--- config.mk ---
export PLATFORM = asap7
export DESIGN_NAME = hyper_trap_ctrl
export DESIGN_NICKNAME = d
export VERILOG_FILES = /design/src/rtl/hyper_trap_ctrl.sv
export SDC_FILE = /design/constraint.sdc
export NUM_CORES = 1
export LEC_CHECK = 0
export BUFFER_PORTS_ARGS = -buffer_cell BUFx2_ASAP7_75t_R
export CORE_ASPECT_RATIO = 1.1
export CORE_MARGIN = 3
export CORE_UTILIZATION = 51
export CORNER = TC
export DETAILED_ROUTE_END_ITERATION = 16
export PLACE_DENSITY = 0.81
export SLEW_MARGIN = 20
export SYNTH_ARGS = -nofsm -noshare
export SYNTH_HDL_FRONTEND = slang
export SYNTH_SLANG_ARGS = --single-unit
--- constraint.sdc ---
# times in ps, capacitances in fF
create_clock -name clk -period 485 [get_ports clk]
set_input_delay 72.75 -clock clk [delete_from_list [all_inputs] [get_ports clk]]
set_output_delay 72.75 -clock clk [all_outputs]
set_load 1 [all_outputs]
--- src/rtl/hyper_trap_ctrl.sv ---
// hyper_trap_ctrl: hypervisor trap entry/exit sequencer that feeds synthetic opcodes to the CPU and saves/restores mapper state
module hyper_trap_ctrl #(
  parameter int          TRAP_BITS   = 6,
  parameter logic [15:0] VECTOR_BASE = 16'h8000,
  parameter int          MAP_REGS    = 4
) (
  input  logic        clk,
  input  logic        reset,
  input  logic        hyper_cs,
  input  logic [7:0]  hyper_addr,
  input  logic [15:0] cpu_addr,
  input  logic        cpu_write,
  input  logic        cpu_sync,
  input  logic        ready,
  input  logic [7:0]  cpu_ext_data_i,
  input  logic [7:0]  cpu_data_o,
  output logic [7:0]  cpu_data_i,
  output logic        hyper_mode,
  output logic        map_enable,
  output logic        busy,
  output logic [2:0]  mapper_reg_sel,
  input  logic [7:0]  mapper_reg,
  output logic        mapper_wr,
  output logic [7:0]  mapper_wdata,
  output logic [15:0] saved_pc,
  output logic [7:0]  saved_p
);
  typedef enum logic [3:0] {
    IDLE             = 4'd0,
    EN_PHP_FETCH     = 4'd1,
    EN_PHP_DEC       = 4'd2,
    EN_PHP_EX        = 4'd3,
    EN_JMP_FETCH     = 4'd4,
    EN_PCL           = 4'd5,
    EN_PCH           = 4'd6,
    EX_CLE_SEE_FETCH = 4'd7,
    EX_CLE_SEE_EX    = 4'd8,
    EX_PLP_FETCH     = 4'd9,
    EX_PLP_DEC       = 4'd10,
    EX_PLP_EX        = 4'd11,
    EX_JMP_FETCH     = 4'd12,
    EX_PCL           = 4'd13,
    EX_PCH           = 4'd14
  } state_t;
  state_t               state, state_nx;
  logic [TRAP_BITS-1:0] port;
  logic [15:0]          vector;
  logic [2:0]           idx;
  logic [7:0]           shadow [MAP_REGS];
  logic [7:0]           shadow_rd;
  logic [7:0]           drive;
  logic                 gate, req, idle, fetch, adv, slot, in_entry, in_exit;
  assign req      = hyper_cs & ready & cpu_write & (hyper_addr[7:6] == 2'b01);
  assign idle     = state == IDLE;
  assign fetch    = state inside {EN_PHP_FETCH, EN_JMP_FETCH, EX_CLE_SEE_FETCH, EX_PLP_FETCH, EX_JMP_FETCH};
  assign adv      = !idle && ready && (!fetch || cpu_sync);
  assign slot     = int'(idx) < MAP_REGS;
  assign in_entry = state inside {[EN_PHP_FETCH:EN_PCH]};
  assign in_exit  = state inside {[EX_CLE_SEE_FETCH:EX_PCH]};
  assign vector   = VECTOR_BASE + 16'({port, 2'b00});
  // Opcode stream: PHP then JMP vector on entry; CLE/SEE, PLP, JMP saved_pc on exit
  always_comb begin
    state_nx = state;
    drive    = 8'h00;
    case (state)
      IDLE:             state_nx = req ? (hyper_mode ? EX_CLE_SEE_FETCH : EN_PHP_FETCH) : IDLE;
      EN_PHP_FETCH:     begin drive = 8'h08; state_nx = adv ? EN_PHP_DEC : state; end
      EN_PHP_DEC:       begin drive = 8'h08; state_nx = adv ? EN_PHP_EX : state; end
      EN_PHP_EX:        begin drive = 8'h08; state_nx = adv ? EN_JMP_FETCH : state; end
      EN_JMP_FETCH:     begin drive = 8'h4C; state_nx = adv ? EN_PCL : state; end
      EN_PCL:           begin drive = vector[7:0]; state_nx = adv ? EN_PCH : state; end
      EN_PCH:           begin drive = vector[15:8]; state_nx = adv ? IDLE : state; end
      EX_CLE_SEE_FETCH: begin drive = {7'b0000001, saved_p[5]}; state_nx = adv ? EX_CLE_SEE_EX : state; end
      EX_CLE_SEE_EX:    begin drive = {7'b0000001, saved_p[5]}; state_nx = adv ? EX_PLP_FETCH : state; end
      EX_PLP_FETCH:     begin drive = 8'h28; state_nx = adv ? EX_PLP_DEC : state; end
      EX_PLP_DEC:       begin drive = 8'h28; state_nx = adv ? EX_PLP_EX : state; end
      EX_PLP_EX:        begin drive = saved_p; state_nx = adv ? EX_JMP_FETCH : state; end
      EX_JMP_FETCH:     begin drive = 8'h4C; state_nx = adv ? EX_PCL : state; end
      EX_PCL:           begin drive = saved_pc[7:0]; state_nx = adv ? EX_PCH : state; end
      EX_PCH:           begin drive = saved_pc[15:8]; state_nx = adv ? IDLE : state; end
      default:          state_nx = IDLE;
    endcase
  end
  always_comb begin
    shadow_rd = 8'h00;
    for (int i = 0; i < MAP_REGS; i++)
      shadow_rd = (idx == 3'(i)) ? shadow[i] : shadow_rd;
  end
  assign cpu_data_i     = (idle && !req) ? cpu_ext_data_i : drive;
  assign map_enable     = gate & idle & !req;
  assign busy           = !idle;
  assign mapper_reg_sel = idx;
  assign mapper_wr      = in_exit & adv & slot;
  assign mapper_wdata   = mapper_wr ? shadow_rd : 8'h00;
  always_ff @(posedge clk) begin
    if (reset) begin
      state      <= IDLE;
      hyper_mode <= 1'b0;
      gate       <= 1'b1;
      saved_pc   <= 16'h0000;
      saved_p    <= 8'h00;
      idx        <= 3'd0;
      port       <= '0;
      for (int i = 0; i < MAP_REGS; i++) shadow[i] <= 8'h00;
    end else begin
      state <= state_nx;
      if (idle && req && !hyper_mode) begin
        port       <= hyper_addr[TRAP_BITS-1:0];
        hyper_mode <= 1'b1;
        gate       <= 1'b0;
      end
      if (state == EN_PHP_FETCH && adv) saved_pc <= cpu_addr;
      if (state == EN_PHP_EX && adv) saved_p <= cpu_data_o;
      if (adv) begin
        idx <= (state_nx == IDLE) ? 3'd0 : idx + 3'd1;
        for (int i = 0; i < MAP_REGS; i++)
          if (in_entry && slot && idx == 3'(i)) shadow[i] <= mapper_reg;
        if (state == EX_PCH) begin
          hyper_mode <= 1'b0;
          gate       <= 1'b1;
        end
      end
    end
  end
endmodule

After elaboration in Yosys (flattened, before gate mapping)

Memory sizes are Yosys's and may differ from the RTL's.
Index checks and enable logic that the tools add are counted.
W data, S select, Z words.

Bits in registers: 39
Memory bits (writable): 32
Input bits: 54
Output and inout port bits: 47
Word-level logic and storage cells: 124
Memories: 1

Memory list:

| name   | depth | bits a word | read ports | clocked after memory_dff | write ports | line | source |
|---|---|---|---|---|---|---|---|
| shadow | 4     | 8           | 4          | 0                        | 4           | 49   | `logic [7:0] shadow [MAP_REGS];` |

Add/sub/neg operators: 2
Magnitude comparators: 5
Equal/unequal tests: 18
Muxes and demuxes: 52
Bitwise gates (word level): 11
Reductions and logical operators: 28

Operators with widths:

| kind                    | number |
|---|---|
| $mux W8                 | 10 |
| $pmux W8 S9             | 1 |
| $pmux W4 S14            | 1 |
| $mux W4                 | 13 |
| $eq A4 B4 Y1 const B    | 7 |
| $mux W1                 | 24 |
| $add A16 B8 Y16 const A | 1 |
| $eq A4 B3 Y1 const B    | 4 |
| $logic_and A1 B1 Y1     | 14 |
| $mux W3                 | 3 |
| $eq A4 B2 Y1 const B    | 2 |
| $logic_not A4 Y1        | 2 |
| $reduce_or A2 Y1        | 4 |
| $and A1 B1 Y1           | 7 |
| $eq A3 B2 Y1 const B    | 2 |
| $reduce_bool A5 Y1      | 1 |
| $eq A4 B1 Y1 const B    | 1 |
| $ge A4 B1 Y1 const B    | 1 |
| $ge A4 B3 Y1 const B    | 1 |
| $le A4 B3 Y1 const B    | 1 |
| $le A4 B4 Y1 const B    | 1 |
| $logic_not A1 Y1        | 4 |
| $or A1 B1 Y1            | 4 |
| $add A3 B1 Y3 const B   | 1 |
| 6 further kinds         | 6 |

Longest topological paths before layout

Gate-level depths: netlist (run 1).

Depth in word-level cells: 9
Depth in mapped cells: 8
Mapped depth without buffers: 6

Worst setup path after synthesis (run 1)

No wires, ideal clock.

Kind: register to output
Start: reg state[2]
End: out mapper_wdata[0]
Arrival time: 286.6 ps
Data required time: 412.2 ps
Path slack: 125.6 ps
Stages on the path, launching flop included: 9
Path buffers: 3
Path through: DFFHQNx1 BUFx6f OR3x2 OA31x2 OA31x2 BUFx6f OA211x2 BUFx3 OA21x2

Word-level cells in the longest chain between the ends: 8
Elaborated cells between the ends (all ways): 18
Those cells by class: order compare: 2; eq/ne: 5; mux: 1; bitwise: 2; reduce/logical: 8

RTL lines:

| item                                       | line | source |
|---|---|---|
| from (decl)                                | 45   | `state_t state, state_nx;` |
| from (signal assigned)                     | 106  | `state <= state_nx;` |
| $eq A4 B1 Y1, or another cell as far along | 55   | `assign fetch = state inside {EN_PHP_FETCH, EN_JMP_FETCH, EX_CLE_SEE_FETCH, EX_PLP_FETCH, EX_JMP_FETCH};` |
| $reduce_bool A5 Y1                         | 55   |  |
| $logic_not A1 Y1                           | 56   | `assign adv = !idle && ready && (!fetch \|\| cpu_sync);` |
| $logic_or A1 B1 Y1                         | 56   |  |
| $logic_and A1 B1 Y1                        | 56   |  |
| $and A1 B1 Y1 * (2 in a row)               | 93   | `assign mapper_wr = in_exit & adv & slot;` |
| via mapper_wr                              | 23   | `output logic mapper_wr,` |
| $mux W8 *                                  | 94   | `assign mapper_wdata = mapper_wr ? shadow_rd : 8'h00;` |
| to (decl)                                  | 24   | `output logic [7:0] mapper_wdata,` |

The timed path passes the listed nets; every way through them passes the cells marked *.

Worst setup path after layout (run 1)

Start: reg state[0]
End: out mapper_wdata[0]

Word-level cells in the longest chain between the ends: 8
Elaborated cells between the ends (all ways): 18
Those cells by class: order compare: 2; eq/ne: 5; mux: 1; bitwise: 2; reduce/logical: 8

RTL lines:

| item                                       | line |
|---|---|
| $eq A4 B1 Y1, or another cell as far along | 55 |
| $reduce_bool A5 Y1                         | 55 |
| $logic_not A1 Y1                           | 56 |
| $logic_or A1 B1 Y1                         | 56 |
| $logic_and A1 B1 Y1                        | 56 |
| $and A1 B1 Y1 * (2 in a row)               | 93 |
| $mux W8 *                                  | 94 |

Mark *: on every way between the ends. The rest lies on a longest branch, timed or not.

==> metrics.txt, run 1 <==
M2 Resource Use GR between 10% and 20%; R2R Path Start state[3]; Die Y 17.07 um; r2r setup slk ~100 ps; M4 GRT Util 4.762%; final setup fails 0; Ys Warns 1; global-route wire length before repair 2109 um; Routability Congestion 0.5415; WHS Endpoint shadow[1][5]; Peak VDD IR ~2.2 mV; fmax 2134 MHz; Initial Util between 50 and 60%; maximum root-to-sink buffer count 2; pwr dens 5340 mW/mm^2; Worst-Skew Late Latency 63 ps; Max Fanout on Critical Path 16; ys flop type DFFHQNx1; Buffers on Ports 100; asr flop ratio synth 0%; 1st-iter DRT viols between 100 and 150; setup TNS 0 ps; mean post-synth cell area 0.1360 um^2; final WL 1404 um; Clock transition at path regs 24 ps; status completed; Final Skew between 3 and 4 ps; register area share after synthesis 36.42%; Worst Tran Pin Value 186.8 ps; DRT Pass-1 Iters 4; Final Hold Fails 0; CP Capture Type primary output; min-delay worst type primary input to register; drt drc 0; Slew Viols, Final 0; Die W 16.07 um; post-synth net total 472; hold path depth 2; vias per cell between 7 and 8; max cap viols 0; I/O Pins a little over 100; post-synthesis register bit count 71; Total GRT Usage under 10%; largest net degree at the start of global routing 38; hpwl dp 1126 um; Root Buffer BUFx4; Synth Cell Area about 57 um^2; GRT overflow 0; Final Critical Period 468.6 ps; Area Overhead vs Synth 16.59%; Max-slew headroom 41.64%; Req. time, crit path 412 ps; Power Total 353.9 uW; final antenna diode count 0; M3 Use GR 10.85%; fillers 567; vias 4214; post-route ant nets 0; CTS tree built; CTS Buf Count 9; worst reg2reg path depth 6; WL/cell around 2.4 um; WS Path Type register to primary output; CP startpoint kind register; share of layout cells above drive strength 1 43.08%; Synth cell types 32; row count 40; RSZ-0062 raised after global routing false; Mapped Cells around 420; core region area 107.9 um^2; CTS H-tree depth 3; busiest grt layer M3; Hold Startpoint mapper_reg[5]; vias in the first global route about 4000; end of the worst register-to-register path shadow[0][7]; CP arrival approximately 400 ps; P_leak 0.06360 uW; TritonCTS sink count 71; fin crit share a little over nine tenths; fin nets 555; die area 274.3 um^2
## state kept, by name, indices dropped and copies added, names as in the netlist
register        count
saved_pc           16
hyper_mode          1
saved_p             8
port                6
shadow             32
state               4
gate                1
mapper_reg_sel      3
## worst max-delay path by stage
stage	start	to	slack [ps]	depth (start not counted)
after floorplan	state[2]	mapper_wdata[0]	126	8
after global placement	state[2]	mapper_wdata[0]	73	6
after detailed placement	state[2]	mapper_wdata[0]	66	6
after CTS	state[2]	mapper_wdata[0]	8	6
after global routing	state[0]	mapper_wdata[0]	3	7
final	state[0]	mapper_wdata[0]	16	7
## cell type report
| cell class | count | area, um^2 | area share [%] |
|---|---|---|---|
| clock buffer | 14 | 2.041 | 3.080 |
| clock inverter | 2 | 0.1750 | 0.2640 |
| tap | 80 | 2.333 | 3.520 |
| inverter | 42 | 1.866 | 2.816 |
| multi-input combinational | 267 | 30.92 | 46.66 |
| sequential | 71 | 20.72 | 31.26 |
| timing repair buffer | 110 | 8.223 | 12.41 |
## where the power goes
group          switching (uW)  internal [uW]
clock                    63.4           83.6
combinational            15.5           15.3
sequential               1.37            175
## logic make-up (layout without fill, tap and decap cells)
logic type      count (synthesis)  in the layout  synth area share [%]
flops                          71             71                 36.42
compound gates                139            139                 28.65
buf+inv                        80            168                 9.182
simple gates                  126            126                 25.19
xor+xnor                        2              2                0.5642
## worst max-delay path: stages (launching register included)
cell and delay, ps:
DFFHQNx1 57, BUFx3 36, OR3x2 49, OA31x2 28
OA31x2 50, OA211x2 64, OA21x2 26, BUFx2 20
## layer usage
layer  part of all wire (%)  routed length [um]
M4                       15                 215
M6                        0                   0
M2                       33                 457
M7                        0                   0
M3                       43                 606
M5                      8.8                 124
## synth_stat cells (all sizes together), types with 5 or more instances
| cell type | count | area share, % |
|---|---|---|
| AND2 | 5 | 0.77 |
| AND3 | 7 | 1.1 |
| AND5 | 5 | 2.3 |
| AO21 | 41 | 6.5 |
| AO221 | 5 | 1.3 |
| BUF | 38 | 5.9 |
| DFFHQN | 71 | 36 |
| INV | 42 | 3.3 |
| NAND2 | 44 | 6.8 |
| NOR2 | 6 | 0.92 |
| NOR3 | 32 | 9.0 |
| OA21 | 15 | 2.7 |
| OA211 | 41 | 8.4 |
| OAI21 | 5 | 1.0 |
| OAI22 | 20 | 5.1 |
| OR2 | 6 | 0.92 |
| OR3 | 14 | 2.2 |
## repair_timing
item,4_1_cts,5_1_grt
setup buffers,0,4
hold buffers,0,0
endpoints found under the setup margin,8,8
gates resized for setup,1,0
## placed cells by master (no fill, tap or decap), types with 2 or more instances in the layout
| cell | netlist | routed |
|---|---|---|
| OA21x2 | 15 | 15 |
| OAI22x1 | 20 | 20 |
| AND2x2 | 5 | 5 |
| AO221x1 | 5 | 5 |
| AOI21x1 | 4 | 4 |
| OA222x2 | 3 | 3 |
| BUFx3 | 5 | 9 |
| AND4x1 | 4 | 4 |
| BUFx4 | 0 | 9 |
| AO21x1 | 33 | 33 |
| OR3x1 | 13 | 13 |
| DFFHQNx1 | 71 | 70 |
| NOR3x1 | 32 | 32 |
| OA211x2 | 41 | 41 |
| OAI21x1 | 5 | 5 |
| AND5x2 | 4 | 4 |
| XNOR2x2 | 2 | 2 |
| AND3x1 | 7 | 7 |
| NOR2x1 | 6 | 6 |
| BUFx2 | 26 | 101 |
| OR4x1 | 3 | 3 |
| NAND2x1 | 44 | 44 |
| INVx1 | 40 | 40 |
| OA31x2 | 2 | 2 |
| BUFx10 | 0 | 3 |
| INVx2 | 2 | 2 |
| AO21x2 | 8 | 8 |
| OR2x2 | 6 | 6 |
## through the flow
step	cells	setup slack (ps)	hold slack (ps)	instance area, um^2	util, %
2_1_floorplan	418	125.6	66.48	56.85	-
3_3_place_gp	566	73.23	72.17	63.64	58.99
3_5_place_dp	566	66.47	71.05	63.64	58.99
4_1_cts	582	8.460	31.77	65.87	61.05
5_1_grt	586	3.386	29.30	66.28	61.43
6_report	586	16.35	33.45	66.28	61.43
No activity file was read; power rests on OpenSTA's default activity.
==> run 2: changes to the inputs <==
CORE_MARGIN = 1.2   (was 3)
==> run 2 against run 1 <==
  * Sequential cell count unchanged
  * Non-clock buffer count decreased by 4
  * Combinational power about the same
  * Total power decreased by 6.8%
  * Worst setup slack got worse by 7.8 ps
  * Die area decreased by 39%
  * First-iteration DRC count decreased by 5.9%
  * Sequential share of layout area increased by 0.40 points
  * Count of clock-buffer cells in the layout decreased by 1
  * Largest cell class unchanged
  * Fmax decreased by 1.6%
  * Register-to-register slack got worse by 3 ps
==> metrics.txt, run 2 (synthesis results as in run 1) <==
status completed; Final Skew 4.012 ps; Crit. path cell count 7; Final Hold Fails 0; Area Overhead vs Synth 15.13%; Peak VDD IR around 2.2 mV; crit path to mapper_wdata[5]; CP arrival 404 ps; share of layout cells above drive strength 1 a little over two fifths; Worst-Skew Late Latency approximately 63 ps; post-placement cell area around 64 um^2; commonest non-fill, non-tap cell in the layout BUFx2; GRT overflow 0; critical path's top delay family compound AO/OA/AOI/OAI gates; row count 40; drt drc 0; max reg flops 32; setup TNS 0 ps; max cap viols 0; global-route wire length before repair 1904 um; final antenna diode count 0; Buffers on Ports 100; r2r setup slk 100 ps; CP bufs+invs 2; CTS Buf Count 9; vias per cell 7.311; Worst path max stage delay 87 ps; vias 4255; hpwl dp roughly 940 um; largest registers shadow x32, saved_pc x16, saved_p x8; R2R Path Start state[2]; CP Capture Type primary output; Max Fanout on Critical Path 15; crit path from state[2]; Req. time, crit path 412 ps; fin nets 551; Worst Tran Pin Value 185.7 ps; Die W 12.47 um; Top reg by flops shadow; Total GRT Usage 8.878%; min-delay worst type primary input to register; WL/cell 2.105 um; Root Buffer BUFx4; Final Critical Period roughly 480 ps; DRT Pass-1 Iters 4; die area 168.0 um^2; CTS H-tree depth 3; Routability Congestion 0.5494; TritonCTS sink count between 70 and 80; fillers roughly 530; Crit-path slowest cell DFFHQNx1; end of the worst register-to-register path shadow[2][5]; P_leak about 0.062 uW; maximum root-to-sink buffer count 2; largest net degree at the start of global routing 38; Slew Viols, Final 0; Place WS 77.50 ps; fin crit share 98.24%; Initial Util 52.69%; fin area 65.45 um^2; Hold Startpoint mapper_reg[3]; Clock transition at path regs 25 ps; Power Total ~330 uW; Die Y 13.47 um; final WL 1225 um; pwr dens 5042 mW/mm^2; most frequent cells in the layout BUFx2 (101), DFFHQNx1 (70), NAND2x1 (44); worst reg2reg path depth 7; CP startpoint kind register; core region area 107.9 um^2; final hold slack 32.45 ps; min setup slack post-route 8.558 ps; CTS tree built; most used cell, CP OA211x2; I/O Pins 101; Max-slew headroom a little over two fifths; post-route ant nets 0; final setup fails 0; WS Path Type register to primary output; worst path cell trace BUFx3 > NAND2x1 > OA211x2 > OA31x2 > OA211x2 > OA21x2 > BUFx2; 1st-iter DRT viols 96; vias in the first global route 4020; RSZ-0062 raised after global routing false; fmax 2099 MHz
run 2: changes by cell type in the layout (fill, tap and decap cells not counted):
cell,before,now
BUFx24,1,0
BUFx4f,0,1
INVx5,1,2
BUFx10,3,2
BUFx3,9,6
BUFx6f,1,0
run 2: cell type report:
type | count | area (um^2) | area share, %
timing repair buffer | 106 | 7.815 | 11.94
clock inverter | 3 | 0.2770 | 0.4233
clock buffer | 13 | 1.516 | 2.317
inverter | 42 | 1.866 | 2.851
tap | 80 | 2.333 | 3.564
sequential | 71 | 20.72 | 31.66
multi-input combinational | 267 | 30.92 | 47.25
run 2: timing repair:
| item | CTS | global route |
|---|---|---|
| gates resized for setup | 0 | 1 |
| hold buffers | 0 | 0 |
| setup buffers | 0 | 0 |
| endpoints found under the hold margin | 0 | 0 |
| setup endpoints to repair | 0 | 8 |
run 2: report_power, final:
| part | switching (uW) | internal, uW |
|---|---|---|
| sequential | 1.59 | 175 |
| clock | 63.4 | 59.6 |
| combinational | 15.5 | 15.2 |
run 2: layer usage:
| metal | routed length [um] | global-route usage (%) |
|---|---|---|
| M4 | 140 | 3.950 |
| M2 | 417 | 18.36 |
| M7 | 0 | 0 |
| M5 | 69 | 3.593 |
| M3 | 597 | 17.66 |
| M6 | 0 | 0 |
run 2: worst min path at each step:
| stage | endpoint | slack (ps) | depth (start not counted) |
|---|---|---|---|
| 6_report | shadow[1][3] | 32 | 2 |
| 5_1_grt | shadow[1][3] | 30 | 2 |
| 4_1_cts | shadow[1][3] | 32 | 2 |
| 3_5_place_dp | gate | 69 | 2 |
| 3_3_place_gp | gate | 69 | 2 |
| 2_1_floorplan | gate | 66 | 2 |
run 2: through the flow:
step | util (%) | instances
2_1_floorplan | - | 418
3_3_place_gp | 58.99 | 566
3_5_place_dp | 58.99 | 566
4_1_cts | 60.65 | 582
5_1_grt | 60.66 | 582
6_report | 60.66 | 582
==> run 3: changes to the inputs <==
CORE_UTILIZATION = 59   (was 51)
PLACE_DENSITY = 0.91   (was 0.81)
==> run 3 against run 2 <==
  * Fmax increased by 1.9%
  * Non-clock buffer count increased by 13
  * Count of clock-buffer cells in the layout decreased by 2
  * Cell area increased by 0.82%
  * Combinational power up 3%
  * Sequential cell count is the same
  * Largest power group unchanged
  * Global-route usage is 0.99 points higher
  * Core utilization is 10 points higher
  * Critical path depth is the same
  * Die area down 11%
  * Final cell count grew 1.4%
==> metrics.txt, run 3 (synthesis results as in run 1) <==
Req. time, crit path 412 ps; Total GRT Usage 9.869%; final setup fails 0; fin crit share 96.39%; commonest non-fill, non-tap cell in the layout BUFx2; largest registers shadow x32, saved_pc x16, saved_p x8; WS Path Type register to primary output; Peak VDD IR 1.739 mV; M4 wire len roughly 160 um; pwr dens 4554 mW/mm^2; Gate power share between 10% and 20%; setup TNS 0 ps; Die Y 12.70 um; post-route insts no fill 590; Max-slew headroom 45.65%; Final Skew 6.786 ps; M3 Wirelength 634 um; M2 wire length 407 um; Worst Tran Pin Value 173.9 ps; Initial Util about three fifths; WL/cell 2.131 um; Die W between 10 and 15 um; Top reg by flops shadow; fmax between 2000 and 2500 MHz; maximum root-to-sink buffer count 2; vias between 4000 and 5000; final antenna diode count 0; GRT overflow 0; Flop pwr share between 50 and 60%; DRT Pass-1 Iters 4; min-delay worst type primary input to register; CP Capture Type primary output; RSZ-0062 raised after global routing false; Final Hold Fails 0; TritonCTS sink count 71; share of layout cells above drive strength 1 44.38%; Max Fanout on Critical Path 16; hpwl dp 917.4 um; crit path from state[3]; placed cells 559; largest net degree at the start of global routing 38; CP arrival 395 ps; Area Overhead vs Synth 16.08%; vias in the first global route 4021; Root Buffer BUFx2; Routability Congestion 0.5303; I/O Pins 101; fin nets roughly 570; CTS H-tree depth 3; drt drc 0; 1st-iter DRT viols around 140; CTS Buf Count 9; Slew Viols, Final 0; post-route ant nets 0; Place WS 66.41 ps; final hold slack 27.57 ps; vias per cell between 7 and 8; CP startpoint kind register; P_leak 0.06365 uW; switch share 27.17%; Hold Startpoint mapper_reg[3]; Final Critical Period approximately 470 ps; status completed; Buffers on Ports 100; most frequent cells in the layout BUFx2 (110), DFFHQNx1 (69), NAND2x1 (44); final WL 1257 um; Util after Layout between 70% and 80%; global-route wire length before repair about 1900 um; Worst-Skew Late Latency about 65 ps; P_sw slightly above 80 uW; Clock transition at path regs between 30 and 40 ps; core region area 92.79 um^2; die area 149.3 um^2; max reg flops 32; R2R Path Start state[3]; row count 37; max cap viols 0; CTS tree built; Int Power around 220 uW; min setup slack post-route 17.49 ps; clock power share between 30% and 40%
[run 3: cell count changes in the layout (fill, tap and decap cells not counted), sizes merged]
cell / before / now
INV: 45 / 47
OA211: 41 / 42
BUF: 119 / 130
[run 3: cell type report]
| cell class | count | area (um^2) |
|---|---|---|
| multi-input cells | 268 | 31.04 |
| clock inverters | 5 | 0.3937 |
| inverters | 42 | 1.866 |
| repair buffers | 119 | 8.952 |
| fillers | 446 | 26.80 |
| clock buffers | 11 | 0.8456 |
| flip-flops and latches | 71 | 20.73 |
| well taps | 74 | 2.158 |
[run 3: stage by stage]
step	instance area, um^2	total power [uW]
after floorplan	56.85	201.7
after detailed placement	63.38	214.1
after CTS	64.65	299.2
after global routing	65.99	306.9
final	65.99	300.5
after global placement	63.38	213.8
[run 3: power groups by stage]
stage | Combinational (uW) | Clock [uW] | Sequential (uW)
after global routing | 32.9 | 98.4 | 176
after detailed placement | 30.6 | 0 | 184
final | 31.6 | 93.4 | 175
after global placement | 30.3 | 0 | 184
after CTS | 30.7 | 92.9 | 176
after floorplan | 18.5 | 0 | 183
[run 3: worst max-delay path, cell delays in order (launching register included)]
cell and delay [ps]:
DFFHQNx1 112, AND4x1 55, INVx1 22, NOR2x1 44, NAND2x1 16, OA211x2 43
OAI21x1 9, BUFx2 22
[run 3: timing repair]
| item | CTS | global route |
|---|---|---|
| setup buffers | 0 | 14 |
| setup endpoints to repair | 8 | 8 |
| resized for setup | 2 | 0 |
| hold buffers | 0 | 0 |
| endpoints found under the hold margin | 0 | 0 |
| gates cloned | 0 | 1 |
| pin swaps | 0 | 1 |
[run 3: routing by layer]
metal	up-vias	global-route usage [%]	share of wire (%)
M2	2275	20.27	32
M3	338	20.19	50
M7	-	0	0
M6	0	0	0
M4	60	4.244	13
M5	0	3.423	4.1
M1	1675	-	-
[run 3: path summary, 6_finish.rpt]
path	endpoint	slack (ps)	cells past startpoint
setup / recovery	cpu_data_i[7]	17	7
hold / removal	shadow[0][3]	28	2
setup reg to reg	shadow[2][5]	89	7
hold reg to reg	gate	70	2
